## config.mk

```make
export PLATFORM = asap7
export DESIGN_NAME = mem_arbiter
export DESIGN_NICKNAME = d
export VERILOG_FILES = /design/src/rtl/mem_arbiter.sv
export SDC_FILE = /design/constraint.sdc
export NUM_CORES = 1
export LEC_CHECK = 0
export BUFFER_PORTS_ARGS = -buffer_cell BUFx2_ASAP7_75t_R
export CORE_MARGIN = 1.5
export CORE_UTILIZATION = 28
export CORNER = WC
export DETAILED_ROUTE_END_ITERATION = 10
export PLACE_DENSITY = 0.87
export SLEW_MARGIN = 20
export SYNTH_ARGS = -nofsm -noshare
export SYNTH_HDL_FRONTEND = slang
export SYNTH_SLANG_ARGS = --single-unit
```

## constraint.sdc

```tcl
# times in ps, capacitances in fF
create_clock -name clk -period 345 [get_ports clk]
set_clock_uncertainty 10 [all_clocks]
set_input_delay 34.5 -clock clk [delete_from_list [all_inputs] [get_ports clk]]
set_output_delay 34.5 -clock clk [all_outputs]
set_load 0.5 [all_outputs]
```

## src/rtl/mem_arbiter.sv

```systemverilog
// Data/fetch arbiter for one synchronous-read word memory.
// Data wins by default; a bounded wait counter hands fetch the port.
module mem_arbiter #(
  parameter int ADDR_W   = 10,
  parameter int DATA_W   = 32,
  parameter int MAX_WAIT = 4
) (
  input  logic                clk,
  input  logic                reset,
  input  logic                if_req,
  input  logic [ADDR_W-1:0]   if_addr,
  output logic                if_gnt,
  output logic                if_rvalid,
  output logic [DATA_W-1:0]   if_rdata,
  input  logic                d_req,
  input  logic                d_we,
  input  logic [DATA_W/8-1:0] d_be,
  input  logic [ADDR_W-1:0]   d_addr,
  input  logic [DATA_W-1:0]   d_wdata,
  output logic                d_gnt,
  output logic                d_rvalid,
  output logic [DATA_W-1:0]   d_rdata,
  output logic                mem_en,
  output logic                mem_we,
  output logic [DATA_W/8-1:0] mem_be,
  output logic [ADDR_W-1:0]   mem_addr,
  output logic [DATA_W-1:0]   mem_wdata,
  input  logic [DATA_W-1:0]   mem_rdata
);

  localparam int BE_W = DATA_W / 8;
  localparam logic [3:0] WAIT_LIM = 4'(MAX_WAIT);

  typedef enum logic [1:0] {
    OWN_NONE = 2'd0,
    OWN_IF   = 2'd1,
    OWN_D    = 2'd2
  } owner_e;

  owner_e      owner_q, owner_d;
  logic        wr_q, wr_d;
  logic [3:0]  wait_q, wait_d;
  logic        if_win;

  always_comb begin
    if_win = if_req & (~d_req | (wait_q >= WAIT_LIM));
    if_gnt = ~reset & if_win;
    d_gnt  = ~reset & d_req & ~if_win;
  end

  always_comb begin
    mem_en    = 1'b0;
    mem_we    = 1'b0;
    mem_be    = '0;
    mem_addr  = '0;
    mem_wdata = '0;
    unique case (1'b1)
      if_gnt: begin
        mem_en   = 1'b1;
        mem_be   = {BE_W{1'b1}};
        mem_addr = if_addr;
      end
      d_gnt: begin
        mem_en    = 1'b1;
        mem_we    = d_we;
        mem_be    = d_be;
        mem_addr  = d_addr;
        mem_wdata = d_wdata;
      end
      default: ;
    endcase
  end

  always_comb begin
    wait_d  = wait_q;
    owner_d = OWN_NONE;
    wr_d    = 1'b0;
    if (!if_req || if_gnt) begin
      wait_d = 4'd0;
    end else if (wait_q < WAIT_LIM) begin
      wait_d = wait_q + 4'd1;
    end
    if (if_gnt) begin
      owner_d = OWN_IF;
    end else if (d_gnt) begin
      owner_d = OWN_D;
      wr_d    = d_we;
    end
  end

  always_ff @(posedge clk or posedge reset) begin
    if (reset) begin
      owner_q <= OWN_NONE;
      wr_q    <= 1'b0;
      wait_q  <= 4'd0;
    end else begin
      owner_q <= owner_d;
      wr_q    <= wr_d;
      wait_q  <= wait_d;
    end
  end

  // Store acks carry no data, so the memory bus is masked for them.
  assign if_rvalid = (owner_q == OWN_IF);
  assign d_rvalid  = (owner_q == OWN_D);
  assign if_rdata  = if_rvalid ? mem_rdata : '0;
  assign d_rdata   = (d_rvalid && !wr_q) ? mem_rdata : '0;

endmodule

```

==> results.py, run 1 <==
metrics = {
    "run_status": {
        "status": "complete, but fails checks",
        "violations": "negative setup slack",
    },
    "synthesis": {
        "synthCells": 158,
        "synth.ff_latch_count": 7,
        "netlist_area_sq_um": 16.29,
        "synth-async-reset-ratio_pct": 100.0,
        "cell_accounting_for_the_most_synthesized_area": "AND2x2_ASAP7_75t_R",
        "yosys-top-cells-area": "AND2x2_ASAP7_75t_R 37%, AND3x1_ASAP7_75t_R 19%, DFFASRHQNx1_ASAP7_75t_R 16%",
        "ys_seq_area_share_pct": 16.29,
        "synth.yosys.warnings": 1,
        "yosys.cell_types.count": 19,
        "yosys.cell_count.top_type": "AND2x2_ASAP7_75t_R",
        "ys_dominant_reg_cell": "DFFASRHQNx1_ASAP7_75t_R",
        "post_synth.cell_area_avg_sq_um": 0.1031,
        "synth_top_cell_area_share_pct": 36.53,
        "synth_top_cells_by_count": "68 x AND2x2_ASAP7_75t_R, 36 x AND3x1_ASAP7_75t_R, 12 x BUFx2_ASAP7_75t_R",
    },
    "route": {
        "drt-vias-per-instance": 5.733,
        "routed_wl_um": 1025,
        "route.m3.wl_um": 416,
        "drt.antenna.violating_nets": 0,
        "wl_per_cell_um": 2.303,
        "detailroute.via_count": 2551,
        "detailedRoute.firstPassIterationCount": 4,
        "amount_of_wire_on_m4_after_detailed_routing_um": 185,
        "top_layer": "M5",
        "detailedRoute.firstIterationViolations": 66,
        "route.detailed.drc": 0,
        "m2_length_um": 343,
    },
    "grt": {
        "grt_pass1_vias": 2476,
        "grt_usage_pct": 9.709,
        "final_global_route_overflow_total": 0,
        "global_route_wire_length_before_repair_um": 1373,
        "maximum_number_of_pins_on_one_net_before_global_route_repair": 36,
    },
    "floorplanning": {
        "floorplan.io_pins": 209,
        "fp-row-count": 27,
        "die_area_sq_um": 112.9,
        "die_h_um": 10.63,
        "placeableCoreArea_sq_um": 55.51,
        "die_boundary_width_um": 10.63,
        "start_util_pct": 29.34,
    },
    "critical_path": {
        "cp_data_required_time_ps": 301,
        "worstPathCellList": "NAND2x2 > AOI211x1 > BUFx6f > BUFx10 > AO22x2 > BUFx3",
        "crit_family": "flip-flops",
        "criticalPathCategory": "flop to output port",
        "reg2reg_slack_ps": -20,
        "reg2reg_depth": 6,
        "cpMaxStageDelayCell": "DFFASRHQNx1_ASAP7_75t_R",
        "cp.depth": 6,
        "cp-end-kind": "output port",
        "critical_path.reg2reg.startpoint": "wait_q[3]",
        "crit_path_max_fanout": 5,
        "cp_bufs_invs": 3,
        "crit_start": "wait_q[2]",
        "timing.critical_path.from_type": "flop",
        "critical_path.endpoint": "mem_addr[4]",
        "timing.critical_path.slowest_cell_delay_ps": 111,
        "reg2reg_to": "wait_q[2]",
        "worst_ep_arrival_time_ps": 375,
    },
    "timing": {
        "max_slew_margin_pct": 74.78,
        "report.final.hold_viol_count": 0,
        "setup_ws_ps": -74.65,
        "period_needed_ps": 419.6,
        "grt_setup_unrepaired": "yes",
        "max_freq_ghz": 2.383,
        "finalSetupViolCount": 116,
        "final-max-slew-violation-count": 0,
        "hold_slack_final_ps": 4.694,
        "finalCritPeriodShare_pct": 121.6,
        "worst_pin_slew_ps": 80.71,
    },
    "clock_tree": {
        "clock_tree_from_tritoncts": "done",
        "cts-root-to-sink-buffers": 2,
        "cts.root.buffer_cell": "BUFx2_ASAP7_75t_R",
        "clock_transition_at_the_registers_of_the_reported_paths_ps": 24,
        "cts.sink_count": 7,
        "inserted_clock_buffers": 3,
        "worstSkewPairLatency_ps": 55,
        "clock_tree.htree_level_count": 1,
    },
    "power_and_ir_drop": {
        "power_mw": 0.1081,
        "power.density_nw_per_um2": 2607,
        "vdd_ir_drop_max_mv": 0.8368,
        "static-leakage-power_nw": 862.3,
    },
    "place": {
        "io_buffers": 208,
        "dp.final_hpwl_um": 752.4,
        "preCtsSetupSlack_ps": -22.74,
        "gp_congestion": 0.5774,
    },
    "min_path": {
        "worstHoldPathType": "input pin to flop",
        "min_delay_path_depth": 2,
    },
    "layout": {
        "drive_above_1_share_pct": 83.38,
        "diodes": 0,
        "areaGrowthSynthToFinish_pct": 154.5,
        "design.final.nets": 485,
    },
    "job": {
        "cap_violations": 0,
    },
}
==> per-layer routing <==
layer  track usage (%)  vias up
M2               18.48     1202
M4               8.330       89
M1                   -      979
M7                   0        -
M6                   0        0
M3               16.53      281
M5               4.847        0
==> how the worst min path moves through the flow <==
stage | startpoint | end | slack [ps]
2_1_floorplan | reset | owner_q[0] | 21
4_1_cts | reset | wait_q[3] | 1
3_3_place_gp | reset | wait_q[3] | 63
6_report | if_req | wait_q[1] | 5
5_1_grt | if_req | wait_q[0] | 2
3_5_place_dp | reset | wait_q[3] | 63
==> logic make-up (layout without fill, tap and decap cells) <==
logic type / after synthesis / in the layout / synth area share (%)
and+or+nand+nor: 110 / 110 / 59.53
buffers and inverters: 22 / 249 / 9.132
AOI/OAI and AO/OA: 17 / 17 / 13.79
DFF: 7 / 7 / 16.29
other: 1 / 7 / 0.2686
xor gates and xnor gates: 1 / 1 / 0.9848
==> metrics by stage <==
step / TNS (ps) / area [sq um] / util, % / cells
2_1_floorplan: -103.1 / 16.55 / - / 164
3_3_place_gp: -152.1 / 33.13 / 59.68 / 422
3_5_place_dp: -218.6 / 33.13 / 59.68 / 422
4_1_cts: -4221 / 38.88 / 70.06 / 437
5_1_grt: -5787 / 41.45 / 74.68 / 445
6_report: -4613 / 41.45 / 74.68 / 445
==> timing repair <==
item                                    CTS  global route
hold buffers                              0             1
setup buffers                             3             4
hold endpoints to repair                  0             1
pin swaps                                47            27
gates cloned                              8             3
endpoints found under the setup margin  115           116
resized for setup                       144            47
==> registers in the layout, summed over array words and instances (netlist names) <==
name / cells
wait_q: 4
owner_q: 2
wr_q: 1
==> power by group <==
part / switching, mW / leakage (nW) / internal, mW
logic: 0.0264 / 844 / 0.0501
clock network: 0.00691 / 3.77 / 0.00906
registers: 0.00120 / 14.0 / 0.0136
==> placed cells by master, fill, tap and decap left out <==
cell type / count
AND2x4_ASAP7_75t_R: 33
AND3x1_ASAP7_75t_R: 35
AOI211x1_ASAP7_75t_R: 2
DFFASRHQNx1_ASAP7_75t_R: 7
INVx1_ASAP7_75t_R: 5
AO21x1_ASAP7_75t_R: 4
BUFx3_ASAP7_75t_R: 48
INVx2_ASAP7_75t_R: 2
INVx3_ASAP7_75t_R: 1
OR3x1_ASAP7_75t_R: 3
BUFx5_ASAP7_75t_R: 1
BUFx2_ASAP7_75t_R: 144
OR2x2_ASAP7_75t_R: 1
BUFx12f_ASAP7_75t_R: 4
BUFx6f_ASAP7_75t_R: 43
NAND2x2_ASAP7_75t_R: 1
AND2x2_ASAP7_75t_R: 35
OAI21x1_ASAP7_75t_R: 1
AND4x1_ASAP7_75t_R: 1
AND3x4_ASAP7_75t_R: 1
BUFx10_ASAP7_75t_R: 1
TIEHIx1_ASAP7_75t_R: 7
XOR2x2_ASAP7_75t_R: 1
AO22x2_ASAP7_75t_R: 10
==> area by class of cell <==
cell class              count  area (sq um)
well taps                  54         1.575
multi-input cells         128         14.17
clock buffers               4        0.2916
fillers                   285         14.06
flip-flops and latches      7         2.654
repair buffers            237         22.05
tie cells                   7        0.3062
repair inverters            1       0.05832
inverters                   7        0.3499
Power figures use the tool's default switching activity.
==> inputs of run 2 (changes only) <==
--- a/config.mk
+++ b/config.mk
@@ -10,6 +10,7 @@
 export CORE_UTILIZATION = 28
 export CORNER = WC
 export DETAILED_ROUTE_END_ITERATION = 10
+export MAX_ROUTING_LAYER = M5
 export PLACE_DENSITY = 0.87
 export SLEW_MARGIN = 20
 export SYNTH_ARGS = -nofsm -noshare
==> constraint.sdc (replaced) <==
# times in ps, capacitances in fF
create_clock -name clk -period 380 [get_ports clk]
set_clock_uncertainty 10 [all_clocks]
set_input_delay 38 -clock clk [delete_from_list [all_inputs] [get_ports clk]]
set_output_delay 38 -clock clk [all_outputs]
set_load 5 [all_outputs]
==> run 2 against run 1 <==
The flow still finishes with violations (negative setup slack). Sequential share of layout area fell by 0.38 points. Die area is the same. Clock power decreased by 10%. Sequential power down 9%. Final cell count is 1.1% lower. Worst hold slack got worse by 3.2 ps. Design area grew 6.3%. Wire length up 12%. Core utilization increased by 4.7 points. Combinational power grew 29%. Power rose by 18%.
==> results.py, run 2 (synthesis results as in run 1) <==
metrics = {
    "place": {
        "placedInstanceArea_sq_um": 33.01,
        "io_buffers": 208,
        "dp.final_hpwl_um": 764.4,
        "cell_count_after_placement": 421,
        "gp_congestion": 0.6320,
    },
    "floorplanning": {
        "die_area_sq_um": 112.9,
        "fp-row-count": 27,
        "floorplan.io_pins": 209,
        "die_boundary_width_um": 10.63,
        "start_util_pct": 29.34,
        "die_h_um": 10.63,
        "placeableCoreArea_sq_um": 55.51,
    },
    "timing": {
        "worst_pin_slew_ps": 99.69,
        "period_needed_ps": 436.3,
        "setup_ws_ps": -56.30,
        "final-max-slew-violation-count": 0,
        "max_freq_ghz": 2.292,
        "tns_ps": -2692,
        "max_slew_margin_pct": 68.85,
        "grt_setup_unrepaired": "yes",
        "finalCritPeriodShare_pct": 114.8,
        "report.final.hold_viol_count": 0,
        "finalSetupViolCount": 82,
    },
    "critical_path": {
        "criticalPathCategory": "flop to output port",
        "timing.critical_path.from_type": "flop",
        "reg2reg_slack_ps": 13,
        "crit_start": "wait_q[3]",
        "critical_path.endpoint": "mem_addr[4]",
        "critical_path.reg2reg.startpoint": "wait_q[3]",
        "reg2reg_depth": 6,
        "worst_ep_arrival_time_ps": 388,
        "reg2reg_to": "wait_q[2]",
        "crit_path_max_fanout": 7,
        "cp_data_required_time_ps": 332,
        "cp-end-kind": "output port",
    },
    "clock_tree": {
        "cts-root-to-sink-buffers": 2,
        "cts.sink_count": 7,
        "ctsHoldBuffers": 0,
        "inserted_clock_buffers": 3,
        "clock_transition_at_the_registers_of_the_reported_paths_ps": 24,
        "worstSkewPairLatency_ps": 55,
        "clock_tree.htree_level_count": 1,
        "clock_tree_from_tritoncts": "done",
        "cts.root.buffer_cell": "BUFx2_ASAP7_75t_R",
    },
    "layout": {
        "most-common-layout-cells": "140 x BUFx2_ASAP7_75t_R, 77 x BUFx6f_ASAP7_75t_R, 41 x AND2x4_ASAP7_75t_R, 35 x AND3x1_ASAP7_75t_R, 27 x AND2x2_ASAP7_75t_R",
        "drive_above_1_share_pct": 83.16,
        "top_register": "wait_q",
        "layout.cells.most_common": "BUFx2_ASAP7_75t_R",
        "final_cells": 440,
        "final_core_utilization_pct": 79.35,
        "stdcell_area_sq_um": 44.05,
        "areaGrowthSynthToFinish_pct": 170.5,
        "largest_register_ffs": 4,
        "diodes": 0,
        "layout.filler_cells": 214,
        "layout_top_registers": "wait_q x4, owner_q x2, wr_q x1",
        "design.final.nets": 480,
    },
    "route": {
        "m2_length_um": 345,
        "drt.antenna.violating_nets": 0,
        "detailroute.via_count": 2684,
        "amount_of_wire_on_m4_after_detailed_routing_um": 236,
        "wl_per_cell_um": 2.611,
        "drt-vias-per-instance": 6.100,
        "route.m3.wl_um": 480,
        "detailedRoute.firstPassIterationCount": 6,
        "routed_wl_um": 1149,
        "route.detailed.drc": 0,
        "detailedRoute.firstIterationViolations": 80,
    },
    "grt": {
        "grt_usage_pct": 13.11,
        "global_route_wire_length_before_repair_um": 1391,
        "maximum_number_of_pins_on_one_net_before_global_route_repair": 34,
        "grt_pass1_vias": 2500,
        "final_global_route_overflow_total": 0,
    },
    "power_and_ir_drop": {
        "vdd_ir_drop_max_mv": 0.9699,
        "power.density_nw_per_um2": 2904,
        "static-leakage-power_nw": 966.3,
    },
    "run_status": {
        "status": "complete, but fails checks",
        "violations": "negative setup slack",
    },
    "job": {
        "cap_violations": 0,
    },
    "min_path": {
        "worstHoldPathType": "input pin to asynchronous set/reset pin",
    },
}
==> run 2: cell types whose count changed in the layout (fill, tap and decap cells not counted), sizes merged <==
cell / previous run / this run
INV: 8 / 9
BUF: 241 / 235
==> run 2: layer usage <==
layer	global-route usage [%]	vias up	share of wire [%]
M6	-	0	0
M4	10.21	81	21
M5	5.518	0	7.6
M2	16.75	1320	30
M7	-	-	0
M3	17.80	314	42
M1	-	969	-
==> run 2: through the flow <==
stage          total power, mW  hold WS, ps  setup WS, ps
5_1_grt                 0.1313        3.349        -66.48
2_1_floorplan          0.05670        24.56         3.260
3_3_place_gp           0.08462        65.45       -0.6839
4_1_cts                 0.1138        1.324        -44.60
6_report                0.1279        1.463        -56.30
3_5_place_dp           0.08529        67.44        -7.055
==> run 2: area by class of cell <==
type                       instances  area, sq um  share of cell area [%]
inverter                           7       0.3353                  0.7613
clock buffer                       4       0.2916                  0.6620
tie                                7       0.3062                  0.6951
timing repair inverter             2       0.1458                  0.3310
tap                               54        1.575                   3.575
sequential                         7        2.654                   6.024
multi-input combinational        128        14.65                   33.27
timing repair buffer             231        24.09                   54.68
==> run 2: critical path, stage by stage (launching register included) <==
cell,delay [ps]
DFFASRHQNx1_ASAP7_75t_R,116
NAND2x2_ASAP7_75t_R,35
AOI211x1_ASAP7_75t_R,32
BUFx6f_ASAP7_75t_R,44
BUFx6f_ASAP7_75t_R,32
AO22x2_ASAP7_75t_R,41
BUFx6f_ASAP7_75t_R,31
==> run 2: worst min-delay path by stage <==
stage	endpoint	slack, ps	cells past startpoint
after floorplan	owner_q[0]	25	1
after global placement	wait_q[3]	65	2
after detailed placement	wait_q[2]	67	2
after CTS	wait_q[2]	1	2
after global routing	owner_q[1]	3	2
final	owner_q[1]	1	2
==> run 2: power breakdown <==
part | internal, mW | total, mW | switching, mW
Combinational | 0.0517 | 0.100 | 0.0474
Sequential | 0.0123 | 0.0135 | 0.00113
Clock | 0.00822 | 0.0144 | 0.00620
==> run 2: timing repair <==
item,CTS,global route
pin swaps,15,39
resized for setup,187,131
endpoints found under the setup margin,115,115
setup buffers,3,2
cloned,9,1
==> inputs of run 3 (changes only) <==
--- a/config.mk
+++ b/config.mk
@@ -5,13 +5,15 @@
 export SDC_FILE = /design/constraint.sdc
 export NUM_CORES = 1
 export LEC_CHECK = 0
+export ABC_AREA = 1
 export BUFFER_PORTS_ARGS = -buffer_cell BUFx2_ASAP7_75t_R
 export CORE_MARGIN = 1.5
-export CORE_UTILIZATION = 28
+export CORE_UTILIZATION = 38
 export CORNER = WC
 export DETAILED_ROUTE_END_ITERATION = 10
 export MAX_ROUTING_LAYER = M5
-export PLACE_DENSITY = 0.87
+export PLACE_DENSITY = 0.9
+export REMOVE_ABC_BUFFERS = 1
 export SLEW_MARGIN = 20
 export SYNTH_ARGS = -nofsm -noshare
 export SYNTH_HDL_FRONTEND = slang
==> constraint.sdc (replaced) <==
# times in ps, capacitances in fF
create_clock -name clk -period 450 [get_ports clk]
set_clock_uncertainty 10 [all_clocks]
set_input_delay 45 -clock clk [delete_from_list [all_inputs] [get_ports clk]]
set_output_delay 45 -clock clk [all_outputs]
set_load 5 [all_outputs]
==> run 3 against run 2 <==
The flow now finishes without violations. Via count increased by 6.2%. Sequential cell count did not move. Global-route usage is 0.89 points lower. Count of clock-buffer cells in the layout is the same. Final cell count up 6.6%. Synthesized cell count is 22% higher. Wire length fell by 7.7%. First-iteration DRC count decreased by 8.8%. Clock power is 16% lower. Power decreased by 21%. Largest power group unchanged.
==> results.py, run 3 <==
metrics = {
    "synthesis": {
        "synth-async-reset-ratio_pct": 100.0,
        "cell_accounting_for_the_most_synthesized_area": "AND3x4_ASAP7_75t_R",
        "ys_seq_area_share_pct": 10.39,
        "synth_top_cell_area_share_pct": 26.37,
        "synth_top_cells_by_count": "64 x AND3x1_ASAP7_75t_R, 33 x AND3x4_ASAP7_75t_R, 17 x BUFx2_ASAP7_75t_R",
        "yosys.cell_types.count": 21,
        "synth.ff_latch_count": 7,
        "post_synth.cell_area_avg_sq_um": 0.1330,
        "yosys.cell_count.top_type": "AND3x1_ASAP7_75t_R",
        "ys_dominant_reg_cell": "DFFASRHQNx1_ASAP7_75t_R",
        "netlist_area_sq_um": 25.54,
        "yosys-top-cells-area": "AND3x4_ASAP7_75t_R 26%, AND3x1_ASAP7_75t_R 22%, DFFASRHQNx1_ASAP7_75t_R 10%",
        "synthCells": 192,
        "synth.yosys.warnings": 1,
    },
    "floorplanning": {
        "die_area_sq_um": 125.4,
        "die_h_um": 11.20,
        "die_boundary_width_um": 11.20,
        "placeableCoreArea_sq_um": 63.85,
        "start_util_pct": 40.01,
        "fp-row-count": 29,
        "floorplan.io_pins": 209,
    },
    "grt": {
        "grtUsagem3_pct": 15.83,
        "final_global_route_overflow_total": 0,
        "grt_pass1_vias": 2770,
        "maximum_number_of_pins_on_one_net_before_global_route_repair": 37,
        "use_m2_pct": 15.92,
        "grt_peak_use_layer": "M2",
        "grt_usage_pct": 12.21,
        "global_route_wire_length_before_repair_um": 1482,
        "grt_util_m4_pct": 11.27,
    },
    "critical_path": {
        "cp-end-kind": "output port",
        "cp_data_required_time_ps": 395,
        "timing.critical_path.from_type": "flop",
        "criticalPathCategory": "flop to output port",
        "crit_path_max_fanout": 7,
        "worst_ep_arrival_time_ps": 389,
    },
    "route": {
        "detailroute.via_count": 2850,
        "drt-vias-per-instance": 6.077,
        "routed_wl_um": 1061,
        "m2_length_um": 302,
        "detailedRoute.firstPassIterationCount": 3,
        "amount_of_wire_on_m4_after_detailed_routing_um": 272,
        "route.m3.wl_um": 415,
        "route.detailed.drc": 0,
        "detailedRoute.firstIterationViolations": 73,
        "wl_per_cell_um": 2.262,
        "drt.antenna.violating_nets": 0,
    },
    "clock_tree": {
        "clock_transition_at_the_registers_of_the_reported_paths_ps": 24,
        "inserted_clock_buffers": 3,
        "clock_tree.htree_level_count": 1,
        "clock_tree_from_tritoncts": "done",
        "cts.sink_count": 7,
        "cts.root.buffer_cell": "BUFx2_ASAP7_75t_R",
        "cts-root-to-sink-buffers": 2,
        "worstSkewPairLatency_ps": 54,
        "ctsHoldBuffers": 0,
    },
    "layout": {
        "layout.filler_cells": 320,
        "stdcell_area_sq_um": 43.80,
        "final_core_utilization_pct": 68.60,
        "design.final.nets": 505,
        "drive_above_1_share_pct": 70.80,
        "most-common-layout-cells": "210 x BUFx2_ASAP7_75t_R, 64 x AND3x1_ASAP7_75t_R, 33 x AND3x4_ASAP7_75t_R, 13 x NAND3x1_ASAP7_75t_R, 11 x INVx1_ASAP7_75t_R",
        "layout.cells.most_common": "BUFx2_ASAP7_75t_R",
        "areaGrowthSynthToFinish_pct": 71.46,
        "layout_top_registers": "wait_q x4, owner_q x2, wr_q x1",
        "diodes": 0,
        "top_register": "wait_q",
        "largest_register_ffs": 4,
    },
    "place": {
        "placedInstanceArea_sq_um": 41.71,
        "gp_congestion": 0.6550,
        "preCtsSetupSlack_ps": 20.33,
        "io_buffers": 208,
        "dp.final_hpwl_um": 910.3,
    },
    "timing": {
        "report.final.hold_viol_count": 0,
        "final-max-slew-violation-count": 0,
        "setup_ws_ps": 6.087,
        "max_freq_ghz": 2.253,
        "grt_setup_unrepaired": "yes",
        "period_needed_ps": 443.9,
        "worst_pin_slew_ps": 163.8,
        "finalCritPeriodShare_pct": 98.65,
        "max_slew_margin_pct": 48.81,
        "finalSetupViolCount": 0,
    },
    "job": {
        "cap_violations": 0,
    },
    "power_and_ir_drop": {
        "static-leakage-power_nw": 666.9,
        "vdd_ir_drop_max_mv": 0.7513,
        "power_mw": 0.1012,
        "power.density_nw_per_um2": 2309,
    },
    "run_status": {
        "status": "completed",
    },
    "min_path": {
        "worstHoldPathType": "input pin to flop",
    },
}
[run 3: cell types whose count changed after synthesis, moves of 8 or more]
cell	before	now
AND2x2_ASAP7_75t_R	68	2
AND3x4_ASAP7_75t_R	0	33
AND3x1_ASAP7_75t_R	36	64
NAND3x1_ASAP7_75t_R	0	13
AO22x2_ASAP7_75t_R	8	0
[run 3: path summary, 6_finish.rpt]
check                      cells after the start       from       endpoint  slack [ps]
max in group asynchronous                      2      reset     owner_q[0]         367
setup reg to reg                               7  wait_q[3]     owner_q[1]         106
min in group asynchronous                      2      reset      wait_q[0]          23
setup / recovery                               6  wait_q[2]  mem_wdata[31]           6
hold reg to reg                                2  wait_q[1]      wait_q[1]         107
hold / removal                                 3     if_req      wait_q[2]          22
[run 3: cell type report]
type | instances | area (sq um) | share of cell area, %
multi-input cells | 150 | 20.37 | 46.50
inverters | 12 | 0.5395 | 1.232
tie cells | 7 | 0.3062 | 0.6991
clock buffers | 4 | 0.2916 | 0.6658
well taps | 58 | 1.691 | 3.862
repair buffers | 231 | 17.95 | 40.98
flip-flops and latches | 7 | 2.654 | 6.059
[run 3: layer usage]
layer | part of all wire (%) | vias to the layer above
M1 | - | 1090
M2 | 28 | 1405
M3 | 39 | 302
M4 | 26 | 53
M5 | 6.5 | 0
M6 | 0 | 0
M7 | 0 | -
[run 3: power breakdown]
| part | internal [mW] | switching [mW] |
|---|---|---|
| registers | 0.0105 | 0.000678 |
| clock network | 0.00695 | 0.00512 |
| logic | 0.0330 | 0.0443 |
[run 3: kinds of logic after synthesis]
logic type | after synthesis | synth area share [%]
simple gates | 140 | 74.37
buf+inv | 34 | 10.16
compound gates | 8 | 3.653
flops | 7 | 10.39
xor+xnor | 2 | 1.256
other cells | 1 | 0.1712
[run 3: critical path, cell delays in order (launching register included)]
cell                     delay [ps]
DFFASRHQNx1_ASAP7_75t_R         110
NAND2x2_ASAP7_75t_R              37
OAI21x1_ASAP7_75t_R              21
BUFx6f_ASAP7_75t_R               34
BUFx4_ASAP7_75t_R                49
AND3x4_ASAP7_75t_R               38
BUFx2_ASAP7_75t_R                43
[run 3: metrics by stage]
step	TNS [ps]	hold slack [ps]	instances
after floorplan	-15229	43.43	176
after global placement	0	81.36	453
after detailed placement	0	81.67	453
after CTS	-1.360	20.39	461
after global routing	-20.52	20.90	469
final	0	21.63	469
[run 3: repair_timing]
action / CTS / global route
gates cloned: 0 / 4
pin swaps: 1 / 4
resized for setup: 5 / 28
endpoints found under the setup margin: 50 / 33
setup buffers: 4 / 4
hold endpoints to repair: 0 / 0
